==> src/rtl/psram_bist.sv <==
`default_nettype none
// ============================================================================
// Module      : psram_bist
// Description : Built-in self-test engine for the PSRAM controller path.
//               Writes a data pattern over an address range, reads it back,
//               compares each word, and classifies each operation's latency
//               as 1x or 2x. Supports an optional inverted second pass,
//               stop-on-error, error capture, per-operation timeouts and abort.
// Revision    : 1.0 - initial release
// ============================================================================
module psram_bist #(
  parameter int ADDR_W  = 22,
  parameter int DATA_W  = 16,
  parameter int LATENCY = 4,
  parameter int CNT_W   = 24,
  parameter int WR_TO   = 8 + 2 * LATENCY,
  parameter int RD_TO   = 13 + 2 * LATENCY
) (
  input  logic              clk,
  input  logic              resetn,
  input  logic              start,
  input  logic              abort,
  input  logic [1:0]        pattern,
  input  logic              two_pass,
  input  logic              stop_on_err,
  input  logic [ADDR_W-1:0] start_addr,
  input  logic [ADDR_W-1:0] last_addr,
  output logic              mem_read,
  output logic              mem_write,
  output logic [ADDR_W-1:0] mem_addr,
  output logic [DATA_W-1:0] mem_din,
  input  logic [DATA_W-1:0] mem_dout,
  input  logic              mem_busy,
  output logic [2:0]        state,
  output logic              done,
  output logic              pass,
  output logic              phase,
  output logic [1:0]        fail_code,
  output logic [CNT_W-1:0]  err_count,
  output logic [ADDR_W-1:0] first_err_addr,
  output logic [DATA_W-1:0] first_err_exp,
  output logic [DATA_W-1:0] first_err_act,
  output logic [CNT_W-1:0]  wr_1x,
  output logic [CNT_W-1:0]  wr_2x,
  output logic [CNT_W-1:0]  rd_1x,
  output logic [CNT_W-1:0]  rd_2x
);

  typedef enum logic [2:0] {
    S_IDLE     = 3'd0,
    S_WR_ISSUE = 3'd1,
    S_WR_WAIT  = 3'd2,
    S_RD_ISSUE = 3'd3,
    S_RD_WAIT  = 3'd4,
    S_DRAIN    = 3'd5,
    S_DONE     = 3'd6,
    S_FAIL     = 3'd7
  } state_t;

  // Wait-cycle counter only needs to reach the larger of the two timeouts.
  localparam int c_to_max = (WR_TO > RD_TO) ? WR_TO : RD_TO;
  localparam int c_cyc_w  = $clog2(c_to_max + 1);

  localparam logic [c_cyc_w-1:0] c_cyc_one = c_cyc_w'(1);
  localparam logic [c_cyc_w-1:0] c_cyc_min = c_cyc_w'(2);
  localparam logic [c_cyc_w-1:0] c_wr_to   = c_cyc_w'(WR_TO);
  localparam logic [c_cyc_w-1:0] c_rd_to   = c_cyc_w'(RD_TO);
  localparam logic [c_cyc_w-1:0] c_wr_2x   = c_cyc_w'(5 + LATENCY);
  localparam logic [c_cyc_w-1:0] c_rd_2x   = c_cyc_w'(10 + LATENCY);
  localparam logic [ADDR_W-1:0]  c_addr_one = ADDR_W'(1);

  // Expected data for word address a in the given pattern and pass.
  function automatic logic [DATA_W-1:0] exp_data(
    input logic [ADDR_W-1:0] a,
    input logic [1:0]        pat,
    input logic              ph
  );
    logic [7:0]        h;
    logic [DATA_W-1:0] d;
    h = 8'hC3;
    // Fold the low, middle and upper address bytes; upper field is zero-extended.
    for (int b = 0; b < 3; b++) begin
      for (int k = 0; k < 8; k++) begin
        if (b * 8 + k < ADDR_W) h[k] = h[k] ^ a[b * 8 + k];
      end
    end
    d = '0;
    case (pat)
      2'd0: begin
        for (int b = 0; b < DATA_W / 8; b++) d[b * 8 +: 8] = h;
      end
      2'd1: begin
        for (int i = 0; i < DATA_W; i++) begin
          if (i < ADDR_W) d[i] = a[i];
        end
      end
      2'd2: begin
        for (int i = 0; i < DATA_W; i++) d[i] = ((a % ADDR_W'(DATA_W)) == ADDR_W'(i));
      end
      default: begin
        for (int b = 0; b < DATA_W / 8; b++) d[b * 8 +: 8] = a[0] ? 8'hAA : 8'h55;
      end
    endcase
    if (ph) d = ~d;
    return d;
  endfunction

  // Saturating counter increment.
  function automatic logic [CNT_W-1:0] sat_inc(input logic [CNT_W-1:0] v);
    return (&v) ? v : v + CNT_W'(1);
  endfunction

  state_t              state_q, state_d;
  logic [ADDR_W-1:0]   addr_q, addr_d;
  logic [ADDR_W-1:0]   start_addr_q, start_addr_d;
  logic [ADDR_W-1:0]   last_addr_q, last_addr_d;
  logic [1:0]          pattern_q, pattern_d;
  logic                two_pass_q, two_pass_d;
  logic                stop_q, stop_d;
  logic                phase_q, phase_d;
  logic [c_cyc_w-1:0]  cyc_q, cyc_d;
  logic [1:0]          fail_code_q, fail_code_d;
  logic [CNT_W-1:0]    err_count_q, err_count_d;
  logic [ADDR_W-1:0]   fe_addr_q, fe_addr_d;
  logic [DATA_W-1:0]   fe_exp_q, fe_exp_d;
  logic [DATA_W-1:0]   fe_act_q, fe_act_d;
  logic [CNT_W-1:0]    wr_1x_q, wr_1x_d;
  logic [CNT_W-1:0]    wr_2x_q, wr_2x_d;
  logic [CNT_W-1:0]    rd_1x_q, rd_1x_d;
  logic [CNT_W-1:0]    rd_2x_q, rd_2x_d;
  logic                mem_read_q, mem_read_d;
  logic                mem_write_q, mem_write_d;
  logic [ADDR_W-1:0]   mem_addr_q, mem_addr_d;
  logic [DATA_W-1:0]   mem_din_q, mem_din_d;
  logic                done_q, done_d;
  logic                pass_q, pass_d;

  logic [DATA_W-1:0]   w_exp_cur;
  logic                w_complete;
  logic                w_last;
  logic                w_launch;
  logic                w_miss;

  // Next-state, datapath and request generation.
  always_comb begin
    state_d      = state_q;
    addr_d       = addr_q;
    start_addr_d = start_addr_q;
    last_addr_d  = last_addr_q;
    pattern_d    = pattern_q;
    two_pass_d   = two_pass_q;
    stop_d       = stop_q;
    phase_d      = phase_q;
    cyc_d        = cyc_q;
    fail_code_d  = fail_code_q;
    err_count_d  = err_count_q;
    fe_addr_d    = fe_addr_q;
    fe_exp_d     = fe_exp_q;
    fe_act_d     = fe_act_q;
    wr_1x_d      = wr_1x_q;
    wr_2x_d      = wr_2x_q;
    rd_1x_d      = rd_1x_q;
    rd_2x_d      = rd_2x_q;
    mem_read_d   = 1'b0;
    mem_write_d  = 1'b0;
    mem_addr_d   = mem_addr_q;
    mem_din_d    = mem_din_q;

    w_exp_cur  = exp_data(addr_q, pattern_q, phase_q);
    w_complete = !mem_busy && (cyc_q >= c_cyc_min);
    w_last     = (addr_q == last_addr_q);
    w_miss     = (mem_dout != w_exp_cur);
    w_launch   = start && !abort && (start_addr <= last_addr) &&
                 ((state_q == S_IDLE) || (state_q == S_DONE) || (state_q == S_FAIL));

    case (state_q)
      S_WR_ISSUE, S_RD_ISSUE: begin
        if (abort) begin
          state_d = S_IDLE;
        end else begin
          state_d = (state_q == S_WR_ISSUE) ? S_WR_WAIT : S_RD_WAIT;
          cyc_d   = c_cyc_one;
        end
      end
      S_WR_WAIT: begin
        // Timeout outranks abort; abort outranks completion.
        if (!w_complete && (cyc_q == c_wr_to)) begin
          state_d     = S_FAIL;
          fail_code_d = 2'd2;
        end else if (abort) begin
          state_d = S_DRAIN;
        end else if (w_complete) begin
          if (cyc_q > c_wr_2x) wr_2x_d = sat_inc(wr_2x_q);
          else                 wr_1x_d = sat_inc(wr_1x_q);
          if (w_last) begin
            addr_d  = start_addr_q;
            state_d = S_RD_ISSUE;
          end else begin
            addr_d  = addr_q + c_addr_one;
            state_d = S_WR_ISSUE;
          end
        end else begin
          cyc_d = cyc_q + c_cyc_one;
        end
      end
      S_RD_WAIT: begin
        if (!w_complete && (cyc_q == c_rd_to)) begin
          state_d     = S_FAIL;
          fail_code_d = 2'd3;
        end else if (abort) begin
          state_d = S_DRAIN;
        end else if (w_complete) begin
          if (cyc_q > c_rd_2x) rd_2x_d = sat_inc(rd_2x_q);
          else                 rd_1x_d = sat_inc(rd_1x_q);
          if (w_miss) begin
            err_count_d = sat_inc(err_count_q);
            if (err_count_q == '0) begin
              fe_addr_d = addr_q;
              fe_exp_d  = w_exp_cur;
              fe_act_d  = mem_dout;
            end
          end
          if (w_miss && stop_q) begin
            state_d     = S_FAIL;
            fail_code_d = 2'd1;
          end else if (w_last) begin
            if (!phase_q && two_pass_q) begin
              phase_d = 1'b1;
              addr_d  = start_addr_q;
              state_d = S_WR_ISSUE;
            end else begin
              state_d = S_DONE;
            end
          end else begin
            addr_d  = addr_q + c_addr_one;
            state_d = S_RD_ISSUE;
          end
        end else begin
          cyc_d = cyc_q + c_cyc_one;
        end
      end
      S_DRAIN: begin
        // Let the outstanding controller operation finish before idling.
        if (!mem_busy) state_d = S_IDLE;
      end
      S_DONE, S_FAIL: begin
        if (abort) state_d = S_IDLE;
      end
      default: begin
      end
    endcase

    if (w_launch) begin
      state_d      = S_WR_ISSUE;
      start_addr_d = start_addr;
      last_addr_d  = last_addr;
      pattern_d    = pattern;
      two_pass_d   = two_pass;
      stop_d       = stop_on_err;
      phase_d      = 1'b0;
      addr_d       = start_addr;
      fail_code_d  = 2'd0;
      err_count_d  = '0;
      fe_addr_d    = '0;
      fe_exp_d     = '0;
      fe_act_d     = '0;
      wr_1x_d      = '0;
      wr_2x_d      = '0;
      rd_1x_d      = '0;
      rd_2x_d      = '0;
    end

    if (state_d == S_IDLE) fail_code_d = 2'd0;

    // Request pulse is registered so it coincides with the ISSUE state.
    if ((state_d == S_WR_ISSUE) || (state_d == S_RD_ISSUE)) begin
      mem_addr_d = addr_d;
      if (state_d == S_WR_ISSUE) begin
        mem_write_d = 1'b1;
        mem_din_d   = exp_data(addr_d, pattern_d, phase_d);
      end else begin
        mem_read_d  = 1'b1;
      end
    end

    done_d = (state_d == S_DONE);
    pass_d = (state_d == S_DONE) && (err_count_d == '0);
  end

  // State and datapath registers; reset clears every output immediately.
  always_ff @(posedge clk or negedge resetn) begin
    if (!resetn) begin
      state_q      <= S_IDLE;
      addr_q       <= '0;
      start_addr_q <= '0;
      last_addr_q  <= '0;
      pattern_q    <= '0;
      two_pass_q   <= 1'b0;
      stop_q       <= 1'b0;
      phase_q      <= 1'b0;
      cyc_q        <= '0;
      fail_code_q  <= '0;
      err_count_q  <= '0;
      fe_addr_q    <= '0;
      fe_exp_q     <= '0;
      fe_act_q     <= '0;
      wr_1x_q      <= '0;
      wr_2x_q      <= '0;
      rd_1x_q      <= '0;
      rd_2x_q      <= '0;
      mem_read_q   <= 1'b0;
      mem_write_q  <= 1'b0;
      mem_addr_q   <= '0;
      mem_din_q    <= '0;
      done_q       <= 1'b0;
      pass_q       <= 1'b0;
    end else begin
      state_q      <= state_d;
      addr_q       <= addr_d;
      start_addr_q <= start_addr_d;
      last_addr_q  <= last_addr_d;
      pattern_q    <= pattern_d;
      two_pass_q   <= two_pass_d;
      stop_q       <= stop_d;
      phase_q      <= phase_d;
      cyc_q        <= cyc_d;
      fail_code_q  <= fail_code_d;
      err_count_q  <= err_count_d;
      fe_addr_q    <= fe_addr_d;
      fe_exp_q     <= fe_exp_d;
      fe_act_q     <= fe_act_d;
      wr_1x_q      <= wr_1x_d;
      wr_2x_q      <= wr_2x_d;
      rd_1x_q      <= rd_1x_d;
      rd_2x_q      <= rd_2x_d;
      mem_read_q   <= mem_read_d;
      mem_write_q  <= mem_write_d;
      mem_addr_q   <= mem_addr_d;
      mem_din_q    <= mem_din_d;
      done_q       <= done_d;
      pass_q       <= pass_d;
    end
  end

  assign state          = state_q;
  assign mem_read       = mem_read_q;
  assign mem_write      = mem_write_q;
  assign mem_addr       = mem_addr_q;
  assign mem_din        = mem_din_q;
  assign done           = done_q;
  assign pass           = pass_q;
  assign phase          = phase_q;
  assign fail_code      = fail_code_q;
  assign err_count      = err_count_q;
  assign first_err_addr = fe_addr_q;
  assign first_err_exp  = fe_exp_q;
  assign first_err_act  = fe_act_q;
  assign wr_1x          = wr_1x_q;
  assign wr_2x          = wr_2x_q;
  assign rd_1x          = rd_1x_q;
  assign rd_2x          = rd_2x_q;

endmodule
`default_nettype wire

==> config.mk <==
export PLATFORM = ihp-sg13g2
export DESIGN_NAME = psram_bist
export DESIGN_NICKNAME = d
export VERILOG_FILES = /design/src/rtl/psram_bist.sv
export SDC_FILE = /design/constraint.sdc
export NUM_CORES = 1
export LEC_CHECK = 0
export CAP_MARGIN = 20
export CORE_UTILIZATION = 45
export DETAILED_ROUTE_END_ITERATION = 16
export DONT_BUFFER_PORTS = 1
export GPL_TIMING_DRIVEN = 0
export SYNTH_ARGS = -nofsm -noshare
export SYNTH_HDL_FRONTEND = slang
export SYNTH_SLANG_ARGS = --single-unit
==> constraint.sdc <==
create_clock -name clk -period 3.4 [get_ports clk]
set_input_delay 0.34 -clock clk [delete_from_list [all_inputs] [get_ports clk]]
set_output_delay 0.34 -clock clk [all_outputs]
set_load 0.03 [all_outputs]
== After elaboration in Yosys (flattened, before gate mapping) ==
Index checks and enable logic that the tools add are counted.

* Add/sub/neg operators: 7
* Magnitude comparators: 4
* Equality and inequality tests: 64
* Muxes and demuxes: 119
* Bitwise gates (word level): 38
* Reductions and logical operators: 48

{| class="wikitable"
|+ Operator list
! cell !! number
|-
| $mux 24 || 35
|-
| $mux 22 || 18
|-
| $mux 16 || 18
|-
| $add 24x1->24 const B || 5
|-
| $reduce_and 24->1 || 5
|-
| $pmux 16 s3 || 2
|-
| $eq 4x4->1 const B || 16
|-
| $logic_not 24->1 || 2
|-
| $logic_not 22->1 || 2
|-
| $pmux 22 s2 || 1
|-
| $mux 3 || 14
|-
| $eq 4x3->1 const B || 8
|-
| $not 16->16 || 2
|-
| $reduce_and 6->1 || 5
|-
| $xor 1x1->1 || 28
|-
| $mux 5 || 5
|-
| $add 22x1->22 const B || 1
|-
| $eq 22x22->1 || 1
|-
| $le 22x22->1 || 1
|-
| $ne 2x2->1 const B || 11
|-
| $mux 2 || 9
|-
| $eq 4x2->1 const B || 4
|-
| $mux 8 || 2
|-
| $ne 16x16->1 || 1
|-
| other kinds (30) || 84
|}

* Flip-flop bits (word level): 297
* Bits of input ports: 69
* Output and inout bits: 222
* Logic and storage cells: 304

== Longest topological paths before layout ==
Gate-level depths: netlist of the first run.

* Depth after elaboration: 22
* Gate-level depth with buffers: 23
* Gate-level depth less buffers: 15

== Least setup slack after synthesis of the first run ==
OpenSTA, ideal clock, no wires.

* Path kind: reg-to-reg
* From: register addr_q[0]
* To: register mem_din_q[12] (netlist: mem_din[12])
* Setup time: 118 ps
* Data arrival time: 2449 ps
* Required time: 3282 ps
* Path slack: 832 ps
* Cell stages (with the launch flop): 22
* Path buffers: 7
* Period minus slack after synthesis: 2568 ps
* Cells stage by stage: dfrbpq_1 buf_16 nor2b_2 and2_2 buf_8 a221oi_1 xor2_1 nand4_1 a22oi_1 buf_8 and2_2 buf_8 a21o_1 buf_2 a221oi_1 buf_4 or3_1 buf_4 a221oi_1 nand3b_1 xnor2_1 mux2_1

* Longest elaborated chain between the ends: 21
* Elaborated cells on any way between the ends: 70
* Those cells by class: 1 x add/sub; 20 x eq/ne; 38 x mux; 7 x bitwise; 4 x reduce/logical

{| class="wikitable"
|+ RTL lines
! element !! line !! source
|-
| start, declared || 114 || <nowiki>logic [ADDR_W-1:0] addr_q, addr_d;</nowiki>
|-
| start signal, assigned || 319 || <nowiki>addr_q <= addr_d;</nowiki>
|-
| $not 1->1 (no source line) || -- ||
|-
| $xor 1x1->1 (2 in series) || 84 || <nowiki>if (b * 8 + k < ADDR_W) h[k] = h[k] ^ a[b * 8 + k];</nowiki>
|-
| $pmux 16 s3 || 88 || <nowiki>case (pat)</nowiki>
|-
| $not 16->16 || 104 || <nowiki>if (ph) d = ~d;</nowiki>
|-
| $mux 16 || 104 ||
|-
| $ne 16x16->1 || 172 || <nowiki>w_miss = (mem_dout != w_exp_cur);</nowiki>
|-
| $logic_and 1x1->1 || 223 || <nowiki>if (w_miss && stop_q) begin</nowiki>
|-
| $mux 22 || 223 ||
|-
| [3 not listed] || -- ||
|-
| $pmux 22 s2 || 176 || <nowiki>case (state_q)</nowiki>
|-
| $mux 22 || 253 || <nowiki>if (w_launch) begin</nowiki>
|-
| $xor 1x1->1 (2 in series) || 84 ||
|-
| $pmux 16 s3 || 88 ||
|-
| $mux 16 || 278 || <nowiki>if (state_d == S_WR_ISSUE) begin</nowiki>
|-
| $mux 16 || 276 || <nowiki>if ((state_d == S_WR_ISSUE) || (state_d == S_RD_ISSUE)) begin</nowiki>
|-
| $not 16->16 || 104 ||
|-
| $mux 16 || 104 ||
|-
| end signal, assigned || 339 || <nowiki>mem_din_q <= mem_din_d;</nowiki>
|-
| end, declared || 134 || <nowiki>logic [DATA_W-1:0] mem_din_q, mem_din_d;</nowiki>
|}

Parallel ways exist; a longest one is shown, timed or not. The select of a mux whose other input is x is not followed.
A chain may end at the register's enable or synchronous reset.

== Worst setup path after layout of the first run ==
* From: register pattern_q[1]
* To: register mem_din_q[0] (netlist: mem_din[0])

* Elaborated cells on any way between the ends: 44
* Those cells by class: 7 x eq/ne; 26 x mux; 5 x bitwise; 6 x reduce/logical

{| class="wikitable"
|+ RTL lines
! element !! line !! source
|-
| start, declared || 117 || <nowiki>logic [1:0] pattern_q, pattern_d;</nowiki>
|-
| start signal, assigned || 322 || <nowiki>pattern_q <= pattern_d;</nowiki>
|-
| $eq 2x2->1 (tied with other cells) || 88 ||
|-
| $pmux 16 s3 (*) || 88 ||
|-
| $not 16->16 || 104 ||
|-
| $mux 16 (*) || 104 ||
|-
| $ne 16x16->1 (*) || 172 ||
|-
| $logic_and 1x1->1 (*) || 223 ||
|-
| $mux 22 (*) || 223 ||
|-
| $mux 22 (*) || 212 || <nowiki>end else if (w_complete) begin</nowiki>
|-
| [3 not listed] || -- ||
|-
| $mux 22 (*) || 253 ||
|-
| via addr_d[8] || 114 ||
|-
| $xor 1x1->1 (*) (2 in series) || 84 ||
|-
| $pmux 16 s3 (*) || 88 ||
|-
| $mux 16 (*) || 278 ||
|-
| $mux 16 (*) || 276 ||
|-
| $not 16->16 || 104 ||
|-
| $mux 16 (*) || 104 ||
|}

The timed path passes the listed nets; every way through them passes the cells marked *. The select of a mux whose other input is x is not followed.

==> results, run 1 <==
- The flow ran to the end, and the final reports show no timing, DRC or antenna violations.
- The clock passes through at most 3 buffers.
- Using the TritonRoute via totals, the vias-per-cell ratio works out to 7.144.
- 0 antenna diodes ended up in the layout.
- The region available for standard cell placement spans 0.07682 sq mm.
- The number of iterations in the first detailed-routing pass is 5.
- The gate count after technology mapping is 2315.
- The count of buffers added on input and output ports is 0.
- The number of global-route vias before repair is 17540.
- The area share of the largest cell type after synthesis is a little over two fifths.
- Clock-pin slew was measured on the worst setup and hold paths at 30 ps.
- The number of pins exceeding their max-slew limit in the final report is 0.
- The max-capacitance violation count is 0.
- The number of cells on the worst reg-to-reg path is 28.
- The height of the die is 313.7 microns.
- The layout cell share with drive strength beyond 1 is between 10% and 20%.
- The floorplan step defined a die boundary enclosing around 0.1 sq mm.
- VDD sags by at most 11.55 mV.
- The cts-stage hold buffer count is 0.
- The post-detailed-route wirelength per cell is 37.98 microns.
- For this run, the register share of the synthesized area comes to 41.63%.
- The delay of the slowest critical-path stage is ~220 ps.
- The critical register-to-register path startpoint is pattern_q[1].
- Synthesis inferred 297 register bits.
- From left edge to right edge, the die measures 313.7 microns.
- At the placement stage, the worst setup path has a slack of -1014 ps.
- Counting every sink on the clock net gives 297.
- After synthesis, the mean cell area works out to 15.10 sq um.
- Power comes to 15.11 mW.
- Once the floorplan was initialized, standard cells occupied 45.50% of the core.
- The cell area after placement is roughly 0.036 sq mm.
- In the layout the commonest cells are buf_1, dfrbpq_1, nand2_1.
- Counting every net in the synthesized netlist gives around 2400.
- The worst clock skew on the final layout is roughly 9.9 ps.
- Setup violations remaining at the end of the flow were counted as 0.
- The final hold violation count is 0.
- The worst path setup slack after routing is 114.5 ps.
- The tap cell count is 0.
- In this design, the critical path's most frequently occurring cell is buf_8.
- The number of antenna violations at the first check in global routing was 0.
- The tree is rooted in a buf_16.
- The clock latency of the later-clocked register in the worst-skew pair is 280 ps.
- The startpoint of the lowest-slack hold path is stop_on_err.
- The remaining design rule violation count is 0.
- The time the worst path needs with I/O delays and setup is 3286 ps.
- The routed via count is 18420.
- The timing endpoint of the critical path is mem_din[0].
- The overall routed net length is 97920 microns.
- The fmax is 304.4 MHz.
- The total CTS buffers is 47.
- The endpoint of the worst register-to-register path is mem_din[0].
- Yosys attributes the largest share of cell area to dfrbpq_1, nand2_1, o21ai_1, a21oi_1, xor2_1.
- After synthesis the cells add up to 0.03495 sq mm.
- The finished cells cover 0.03922 sq mm.
- The first-pass GRT wire length is 141200 microns.
- The iteration-0 DRC count of the detailed router is 1714.
- By startpoint and endpoint, the worst setup path is classified as flip-flop to flip-flop.
- In this run the power density over the cells is approximately 390 mW/mm^2.
- The endpoint arrival time on the critical path is 3440 ps.
- Dividing the final minimum period by the clock period gives 96.63%.
- The routability-driven placement congestion ratio is 0.5713.
- On the final layout, the worst hold slack is ~170 ps.
- The worst setup path is captured at a flip-flop.
- From synthesis to final layout, the design area changed by 12.22%.
- For this run, the number of Yosys warnings is 1.
- Summed over all layers, the global routing overflow is 0.
- The number of max-fanout violations in the final report is 0.
- The count of pins on the block boundary is roughly 290.
- For this run, the post-layout net count is 2645.
- The CTS H-tree depth is 3.
- At the pin with the least slew margin, the transition time is roughly 600 ps.
- The library cell with the largest summed area after synthesis is dfrbpq_1.
- The required time at the endpoint of the critical path is 3560 ps.
- The wire-length estimate of the detail-placed layout is 76190 microns.
- For this run, the leading register cell type out of synthesis is dfrbpq_1.
- In this run the worst path has a maximum fanout of 8.
- The critical path launch point type is a flip-flop.
- The leakage power figure is around 2600 nW.
- Setup slack on the worst reg-to-reg path comes out at 110 ps.
- The tightest min-delay check is of the primary input to flip-flop type.
- In this run, distinct cell masters in the synthesized netlist total 40.
- The combined global-route utilization of all metal layers is 12.69%.
- The TritonCTS clock tree is built.
- The tightest slew margin relative to the limit is 75.37%.
- In this run the worst setup path begins at pattern_q[1].
- Entering global routing, the biggest net connects 298 pins.
- In this run the remaining antenna-violating nets after routing total 0.
- On the critical path, the stage with the largest delay is an instance of a221oi_1.
- Counting the fill cells in the layout gives 4388.
- The leading cell type in the layout, fill and taps excluded is buf_1.
- The number of core rows is 73.
Yosys cell counts (27+ instances only):
cell        n
buf_1     160
and2_1     61
buf_4      36
nand3_1    84
and3_1     35
a221oi_1   55
mux2_1     58
nand2b_1   32
nor2b_1    35
buf_2      67
o21ai_1   177
a22oi_1    35
and4_1     27
inv_1      78
dfrbpq_1  297
nand4_1    56
nand2_1   273
buf_8      28
xnor2_1    88
a21oi_1   157
xor2_1     95
nor3_1     50
nor2_1    184
a21o_1     38
where the power goes:
group	internal (mW)	switching, mW	total [mW]
logic	2.45	3.14	5.59
registers	5.71	0.581	6.29
clock network	2.14	1.10	3.24
total	10.3	4.82	15.1
layer usage:
layer / up-vias / global-route usage (%) / wire (microns)
Metal2: 8620 / 28.63 / 42600
Metal4: 60 / 1.476 / 9224
Metal1: 8593 / - / -
Metal3: 1143 / 21.16 / 45170
Metal5: - / 0.2242 / 936
worst max-delay path: cells and delay by family, from the launching register on:
family                 cells  cell delay, ps
AO/OA/AOI/OAI              7             890
XOR/XNOR                   3             330
buffers and inverters     14            1420
flip-flops                 1             180
multiplexers               1             110
AND/OR/NAND/NOR            3             230
sequential cells by signal, summed over array words and instances (netlist names), 2 cells and up:
signal          flops
err_count          24
rd_1x              24
rd_2x              24
wr_1x              24
wr_2x              24
addr_q             22
first_err_addr     22
last_addr_q        22
mem_addr           22
start_addr_q       22
first_err_act      16
first_err_exp      16
mem_din            16
cyc_q               5
state               3
fail_code           2
pattern_q           2
worst min path at each step:
stage,slack (ps),cells after the start,endpoint
floorplan,270,2,last_addr_q[20]
global placement,280,2,last_addr_q[9]
detailed placement,290,2,last_addr_q[9]
CTS,110,2,start_addr_q[4]
global route,120,2,first_err_act[4]
finish,170,2,stop_q
per-stage QoR:
step / utilization, % / setup TNS, ps / cells
final: 51.06 / 0 / 2578
after global placement: 45.50 / 0 / 2315
after floorplan: - / 0 / 2315
after detailed placement: 46.59 / -156410 / 2431
after CTS: 50.58 / 0 / 2570
after global routing: 51.06 / -548.8 / 2578
cell families (layout without fill, tap and decap cells):
kind of cell	Yosys count	after routing	share of synthesized area (%)
AND/OR/NAND/NOR	930	930	23.77
AO/OA/AOI/OAI	466	466	13.59
buffers and inverters	380	643	10.35
flip-flops	297	297	41.63
XOR/XNOR	183	183	7.600
multiplexers	59	59	3.068
area by class of cell:
class	instances	area, sq um	area share [%]
sequential	297	14560	37.11
inverter	85	488.1	1.244
buffer	295	3181	8.109
timing repair buffer	212	1838	4.686
clock buffer	50	2268	5.782
multi-input combinational	1638	16890	43.05
clock inverter	1	5.443	0.01388
repair_timing:
item / 4_1_cts / 5_1_grt
pin swaps: 20 / 26
setup buffers: 88 / 29
gates resized for setup: 54 / 67
endpoints found under the setup margin: 246 / 210
endpoints found under the hold margin: 0 / 0
No activity file was read; power rests on OpenSTA's default activity.
==> run 2: changes to the inputs <==
- ABC_AREA: unset -> 1
==> run 2 against run 1 <==
Critical path type unchanged. Via count decreased by 6.6%. Fmax rose by 3.4%. Final cell count down 1.5%. Die area shrank 6.1%. Global-route usage shrank 0.86 points. Sequential cell count is the same. First-iteration DRC count down 23%. Clock power shrank 7.7%. Sequential power barely moved.
==> results, run 2 <==
- Status: finished, final reports clean (unchanged).
- The library cell with the largest summed area after synthesis is dfrbpq_1 (unchanged).
- The number of different library cells in the post-synthesis netlist is 35 (was 40).
- The worst clock skew on the final layout is 15.33 ps (was 9.885 ps).
- The cell depth of the worst min-delay path was 2 (unchanged).
- The final net count came to 2606 (was 2645).
- The mapped cell area is 0.03255 sq mm (was 0.03495 sq mm).
- The Metal3 layer wire length in the routed design is 37060 microns (was 45170 microns).
- The number of antenna violations at the first check in global routing is 0 (unchanged).
- The leakage power figure was 2393 nW (was 2586 nW).
- The Yosys warning count was 1 (unchanged).
- The number of global-route vias before repair came to 16430 (was 17540).
- The TritonCTS clock tree is built (unchanged).
- The most frequently used flop master after synthesis was dfrbpq_1 (unchanged).
- The delay of the slowest critical-path stage was 180 ps (was 220 ps).
- The startpoint of the lowest-slack hold path is mem_dout[9] (was stop_on_err).
- The power share of the clock group is 21.7% (was 21.4%).
- The post-CTS clock slew at the launch and capture registers of the worst setup and hold paths is 30 ps (about the same).
- The starting density of the core is 45.85% (was 45.50%).
- The critical path launch point type is a flip-flop (unchanged).
- The final hold violation count is 0 (unchanged).
- The routed via count is 17200 (was 18420).
- The final HPWL from detailed placement is 68770 microns (was 76190 microns).
- The final clock period utilization by the worst path is 93.44% (was 96.63%).
- The layout cell share with drive strength beyond 1 is 10.08% (was 12.34%).
- The required time at the endpoint of the critical path is 3600 ps (was 3560 ps).
- The total instance count after detailed placement is 2479 (was 2431).
- The first-pass GRT wire length is 125800 microns (was 141200 microns).
- The number of core rows is 70 (was 73).
- The number of sinks on the clock net is 297 (unchanged).
- The total power per unit cell area is 388.6 mW/mm^2 (was 385.3 mW/mm^2).
- The path type of the worst setup path is flip-flop to flip-flop (unchanged).
- The net switching power of the design is 4.488 mW (was 4.817 mW).
- The number of port buffers is 0 (unchanged).
- Ranking of synthesized cells by instance count: nand2_1, dfrbpq_1, inv_1, nor2_1, nand3_1 (was dfrbpq_1, nand2_1, nor2_1, o21ai_1, buf_1).
- The worst path setup slack after routing is 223.2 ps (was 114.5 ps).
- The wire length on Metal2 was 42650 microns (was 42600 microns).
- The cell-internal power is 9.325 mW (was 10.29 mW).
- The flip-flop and latch count after synthesis is 297 (unchanged).
- The post-detailed-route wirelength per cell came to 33.97 microns (was 37.98 microns).
- The horizontal die dimension is 304.0 microns (was 313.7 microns).
- The number of cells on the worst reg-to-reg path is 36 (was 28).
- The maximum number of pins on one net before global-route repair came to 298 (unchanged).
- The iteration-0 DRC count of the detailed router was 1316 (was 1714).
- The Metal4 routed wirelength is 6464 microns (was 9224 microns).
- The root buffer cell is buf_8 (was buf_16).
- The leading cell type in the layout, fill and taps excluded is nand2_1 (was buf_1).
- The proportion of total power due to net switching was 32.48% (was 31.88%).
- The fmax is 314.8 MHz (was 304.4 MHz).
- The register share of total power is 45.7% (was 41.6%).
- The clock latency of the later-clocked register in the worst-skew pair is 330 ps (was 280 ps).
- The highest ir drop seen on vdd was 19.52 mV (was 11.55 mV).
- The class of the tightest hold or removal check was primary input to flip-flop (unchanged).
- The routability-driven placement congestion ratio is 0.5432 (was 0.5713).
- The Metal4 routing resource usage after global routing is 1.389% (was 1.476%).
- The max-capacitance violation count is 0 (unchanged).
- The number of nets still failing antenna checks after routing is 0 (unchanged).
- The endpoint of the worst register-to-register path is mem_din[2] (was mem_din[0]).
- The remaining design rule violation count was 0 (unchanged).
- The CTS H-tree depth is 3 (unchanged).
- The aggregate global routing overflow is 0 (unchanged).
- The most used cell along the critical path is nand2_1 (was buf_8).
- The end of the worst hold path was first_err_act[9] (was stop_q).
- The number of pins exceeding their max-slew limit in the final report came to 0 (unchanged).
- The endpoint arrival time on the critical path is 3380 ps (was 3440 ps).
- The combinational power share was 32.7% (was 37.0%).
- The core outline area is 0.07100 sq mm (was 0.07682 sq mm).
- The number of buffers on the longest clock path is 3 (unchanged).
- The Metal3 track demand over resource in global routing is 18.22% (was 21.16%).
- The tightest slew margin relative to the limit is 73.84% (was 75.37%).
- The cell type of the slowest stage on the worst timing path is dfrbpq_1 (was a221oi_1).
- The highest fanout seen on the critical path came to 8 (unchanged).
- The kind of capture point of the worst setup path was a flip-flop (unchanged).
- Most used cells in the layout excluding fill and tap cells: nand2_1, dfrbpq_1, inv_1 (was buf_1, dfrbpq_1, nand2_1).
- The tap cell count is 0 (unchanged).
- The global-route Metal2 utilization came to 28.90% (was 28.63%).
- The total inserted antenna cells is 0 (unchanged).
- The average instance area after synthesis is 13.60 sq um (was 15.10 sq um).
- The post-synthesis sequential area ratio is 44.70% (was 41.63%).
- The area share of the largest cell type after synthesis is 44.70% (was 41.63%).
- The combined global-route utilization of all metal layers is 11.82% (was 12.69%).
- The count of final setup violators came to 0 (unchanged).
- The leading cell type by number of instances after synthesis is nand2_1 (was dfrbpq_1).
- Top post-synthesis cells by area: dfrbpq_1, nand2_1, nor2_1, nand3_1, inv_1 (was dfrbpq_1, nand2_1, o21ai_1, a21oi_1, xor2_1).
- The actual transition at the worst max-transition pin is 655.9 ps (was 617.7 ps).
- The die outline area is 0.09239 sq mm (was 0.09840 sq mm).
- The most heavily used metal layer in global routing is Metal2 (unchanged).
- The register-to-register setup slack is 220 ps (was 110 ps).
- The time the worst path needs with I/O delays and setup is 3177 ps (was 3286 ps).
- The total CTS buffers is 47 (unchanged).
- The relative area change from synthesis to final layout is 9.196% (was 12.22%).
- The number of iterations in the first detailed-routing pass is 5 (unchanged).
- The gate count after technology mapping is 2393 (was 2315).
- The net count after synthesis was 2462 (was 2384).
- The worst setup slack after placement is -945.0 ps (was -1014 ps).
- The height of the die is 304.0 microns (was 313.7 microns).
- The ratio of routed vias to standard cells came to 6.772 (was 7.144).
- The count of pins on the block boundary was 291 (unchanged).
- The number of max-fanout violations in the final report was 0 (unchanged).
- The final non-filler cell total is 2539 (was 2578).
- The overall routed net length came to 86250 microns (was 97920 microns).
- The critical register-to-register path startpoint is pattern_q[1] (unchanged).
run 2: changes by cell type after synthesis, sizes merged, moves of 46 or more:
cell and change:
inv +204, a221oi -46, nor2 +65, nor3 +96, buf -132, xor2 -81
nand3 +80, and2 -52, mux2 -53, xnor2 -50, nand2 +173
run 2: metrics by stage:
step | hold WS, ps | utilization (%) | instance area [sq um] | total power [mW] | TNS [ps]
2_1_floorplan | 267.9 | - | 32550 | 9.223 | 0
3_3_place_gp | 286.8 | 45.85 | 32550 | 10.43 | -0.6333
3_5_place_dp | 292.9 | 46.73 | 33180 | 10.65 | -98260
4_1_cts | 80.80 | 49.71 | 35300 | 13.69 | 0
5_1_grt | 79.83 | 50.07 | 35550 | 14.46 | -31.06
6_report | 121.3 | 50.07 | 35550 | 13.82 | 0
run 2: critical path: cells and delay by family (launching register included):
kind,cells,cell delay (ps)
AOI/OAI and AO/OA,1,110
xor gates and xnor gates,2,270
buffers and inverters,10,900
DFF,1,180
and+or+nand+nor,23,1550
run 2: repair_timing:
action,CTS,global route
setup buffers,0,12
setup endpoints to repair,137,153
pin swaps,0,10
resized for setup,18,45
hold buffers,0,0
run 2: how the worst max path moves through the flow:
stage	endpoint	startpoint	cells past startpoint
after floorplan	mem_din[14]	addr_q[0]	32
after global placement	pass	start_addr[5]	28
after detailed placement	wr_2x[3]	start_addr[0]	33
after CTS	mem_din[8]	addr_q[1]	26
after global routing	mem_din[12]	addr_q[0]	36
final	mem_din[2]	pattern_q[1]	36
run 2: cell families (layout without fill, tap and decap cells):
| logic type | Yosys count | in the layout | share of synthesized area, % |
|---|---|---|---|
| and+or+nand+nor | 1207 | 1207 | 30.90 |
| buffers and inverters | 452 | 598 | 10.23 |
| AOI/OAI and AO/OA | 379 | 379 | 11.53 |
| DFF | 297 | 297 | 44.70 |
| xor gates and xnor gates | 52 | 52 | 2.319 |
| muxes | 6 | 6 | 0.3344 |
run 2: layer usage:
| metal | up-vias | part of all wire (%) |
|---|---|---|
| Metal5 | - | 0.096 |
| Metal4 | 11 | 7.5 |
| Metal3 | 781 | 43 |
| Metal2 | 8072 | 49 |
| Metal1 | 8331 | - |
run 2: area by class of cell:
type,count,area (sq um)
fillers,4153,35450
flip-flops and latches,297,14550
inverters,289,1644
multi-input cells,1644,14770
plain buffers,160,1667
repair buffers,98,832.8
clock inverters,1,5.443
clock buffers,50,2072
run 2: power groups by stage:
stage / Sequential, mW / Clock, mW / Combinational, mW
final: 6.31 / 2.99 / 4.51
after global routing: 6.37 / 3.16 / 4.93
after CTS: 6.31 / 3.02 / 4.35
after detailed placement: 6.34 / 0 / 4.32
after global placement: 6.33 / 0 / 4.09
after floorplan: 6.19 / 0 / 3.03
==> run 3: changes to the inputs <==
- clock period: 3.4 -> 3.61 ns (I/O delays scaled with it)
==> run 3 against run 2 <==
Combinational power shrank 7.1%. Register-to-register slack improved by 30 ps. Count of clock-buffer cells in the layout stayed put. Core utilization down 0.24 points. Sequential cell count stayed put. Critical path depth shrank 11. Clock skew is 3.1 ps lower. Global-route usage about the same. Worst setup slack gained 31 ps. Largest cell class unchanged. Largest power group unchanged.
==> results, run 3 (synthesized netlist as in run 2, its figures left out) <==
- The number of max-fanout violations in the final report was 0 (unchanged).
- The delay of the slowest critical-path stage is 190 ps (was 180 ps).
- The setup TNS after final layout came to 0 ps (unchanged).
- The combined global-route utilization of all metal layers was 11.82% (about the same).
- The Metal4 routed wirelength is 6398 microns (was 6464 microns).
- The max-capacitance violation count is 0 (unchanged).
- The final hold violation count is 0 (unchanged).
- The count of final setup violators is 0 (unchanged).
- The net switching power of the design is 4.198 mW (was 4.488 mW).
- The starting density of the core is 45.85% (unchanged).
- The leakage power figure was 2398 nW (was 2393 nW).
- The worst setup slack after placement is -756.0 ps (was -945.0 ps).
- The TritonCTS clock tree was built (unchanged).
- The final total power is 12.94 mW (was 13.82 mW).
- The final net count is 2603 (was 2606).
- The iteration-0 DRC count of the detailed router is 1333 (was 1316).
- The CTS H-tree depth is 3 (unchanged).
- The worst path setup slack after routing is 254.4 ps (was 223.2 ps).
- The first-pass GRT wire length was 125700 microns (was 125800 microns).
- The tightest slew margin relative to the limit was 76.29% (was 73.84%).
- The highest ir drop seen on vdd is 21.85 mV (was 19.52 mV).
- The relative area change from synthesis to final layout is 8.684% (was 9.196%).
- The leading cell type in the layout, fill and taps excluded is nand2_1 (unchanged).
- The register share of total power came to 45.8% (was 45.7%).
- The overall routed net length is 86100 microns (was 86250 microns).
- The post-detailed-route wirelength per cell is 33.95 microns (was 33.97 microns).
- The total power per unit cell area was 365.7 mW/mm^2 (was 388.6 mW/mm^2).
- The clock latency of the later-clocked register in the worst-skew pair is 330 ps (about the same).
- The final clock period utilization by the worst path was 92.95% (was 93.44%).
- The tap cell count is 0 (unchanged).
- The number of global-route vias before repair is 16430 (about the same).
- The core outline area is 0.07100 sq mm (unchanged).
- The horizontal die dimension is 304.0 microns (unchanged).
- The class of the tightest hold or removal check was primary input to flip-flop (unchanged).
- The number of nets still failing antenna checks after routing is 0 (unchanged).
- The height of the die came to 304.0 microns (unchanged).
- The maximum number of pins on one net before global-route repair is 298 (unchanged).
- The remaining design rule violation count is 0 (unchanged).
- The final hold slack is 140.9 ps (was 121.3 ps).
- The combinational power share is 32.4% (was 32.7%).
- The root buffer cell is buf_8 (unchanged).
- The number of port buffers is 0 (unchanged).
- Status: finished, final reports clean (unchanged).
- The number of sinks on the clock net came to 297 (unchanged).
- The kind of capture point of the worst setup path is a flip-flop (unchanged).
- The number of pins exceeding their max-slew limit in the final report is 0 (unchanged).
- The path type of the worst setup path is flip-flop to flip-flop (unchanged).
- The routability-driven placement congestion ratio is 0.5432 (unchanged).
- Setup repair after global routing left no endpoint under its margin.
- The wire length on Metal2 is 42450 microns (was 42650 microns).
- The final non-filler cell total came to 2536 (was 2539).
- Most used cells in the layout excluding fill and tap cells: nand2_1, dfrbpq_1, inv_1 (unchanged).
- The number of iterations in the first detailed-routing pass was 5 (unchanged).
- The total area of sequential cells is 0.01455 sq mm (about the same).
- The endpoint arrival time on the critical path is 3560 ps (was 3380 ps).
- The layout cell share with drive strength beyond 1 is 9.109% (was 10.08%).
- The actual transition at the worst max-transition pin is 594.5 ps (was 655.9 ps).
- The aggregate global routing overflow is 0 (unchanged).
- The number of fill cells is 4168 (was 4153).
- The multi-input combinational cell area was 0.01469 sq mm (was 0.01477 sq mm).
- The fmax is 298.0 MHz (was 314.8 MHz).
- The highest fanout seen on the critical path is 8 (unchanged).
- The worst clock skew on the final layout is 12.27 ps (was 15.33 ps).
- The Metal3 layer wire length in the routed design is 37090 microns (was 37060 microns).
- The total instance count after detailed placement is 2479 (unchanged).
- The count of pins on the block boundary came to 291 (unchanged).
- The power share of the clock group is 21.8% (was 21.7%).
- The uppermost layer routed is Metal5 (unchanged).
- The cts-stage hold buffer count is 0 (unchanged).
- The number of core rows is 70 (unchanged).
- The cell type of the slowest stage on the worst timing path is o21ai_1 (was dfrbpq_1).
- The proportion of total power due to net switching came to 32.44% (was 32.48%).
- The number of buffers on the longest clock path was 3 (unchanged).
- The critical path launch point type is a flip-flop (unchanged).
- The routed via count is 17210 (was 17200).
- The total inserted antenna cells came to 0 (unchanged).
- The post-CTS clock slew at the launch and capture registers of the worst setup and hold paths is 30 ps (about the same).
- The cell-internal power is 8.738 mW (was 9.325 mW).
- The required time at the endpoint of the critical path is 3820 ps (was 3600 ps).
- The number of antenna violations at the first check in global routing came to 0 (unchanged).
- The final HPWL from detailed placement is 68770 microns (unchanged).
- The time the worst path needs with I/O delays and setup is 3356 ps (was 3177 ps).
- The ratio of routed vias to standard cells is 6.785 (was 6.772).
- The die outline area came to 0.09239 sq mm (unchanged).
- The total CTS buffers is 47 (unchanged).
==> run 3: power by group through the flow <==
stage | logic [mW] | clock network [mW] | registers [mW]
detailed placement | 4.06 | 0 | 5.97
finish | 4.19 | 2.82 | 5.93
floorplan | 2.85 | 0 | 5.83
CTS | 4.09 | 2.85 | 5.94
global route | 4.59 | 2.97 | 5.99
global placement | 3.86 | 0 | 5.97
==> run 3: cell type report <==
| type | count | area share [%] |
|---|---|---|
| inverter | 289 | 4.641 |
| sequential | 297 | 41.12 |
| clock buffer | 50 | 5.856 |
| timing repair buffer | 92 | 2.046 |
| clock inverter | 1 | 0.01538 |
| buffer | 163 | 4.785 |
| multi-input combinational | 1644 | 41.53 |
==> run 3: worst paths after layout <==
path	startpoint	endpoint	slack, ps	cells after the start
setup / recovery	addr_q[21]	mem_din[8]	250	25
hold / removal	mem_dout[9]	first_err_act[9]	140	2
setup reg to reg	addr_q[21]	mem_din[8]	250	25
hold reg to reg	last_addr_q[19]	last_addr_q[19]	300	2
max in group asynchronous	resetn	rd_1x[19]	2980	0
min in group asynchronous	resetn	mem_din[9]	190	0
==> run 3: worst max-delay path, delay by kind of cell, from the launching register on <==
kind,cells,cell delay (ps)
buffers and inverters,14,1990
AND/OR/NAND/NOR,8,710
AO/OA/AOI/OAI,3,360
flip-flops,1,170
==> run 3: layer usage <==
metal   GRT usage (%)  vias up
Metal5              0        -
Metal4          1.435       20
Metal3          18.19      773
Metal2          28.86     8097
Metal1              -     8317
==> run 3: stage by stage <==
| stage | area, sq um | utilization (%) |
|---|---|---|
| floorplan | 32550 | - |
| global placement | 32550 | 45.85 |
| detailed placement | 33180 | 46.73 |
| CTS | 35270 | 49.68 |
| global route | 35380 | 49.83 |
| finish | 35380 | 49.83 |
==> run 3: timing repair <==
| action | 4_1_cts | 5_1_grt |
|---|---|---|
| pin swaps | 0 | 4 |
| setup buffers | 0 | 6 |
| gates resized for setup | 6 | 22 |
| gates cloned | 0 | 0 |
| endpoints found under the setup margin | 77 | 104 |
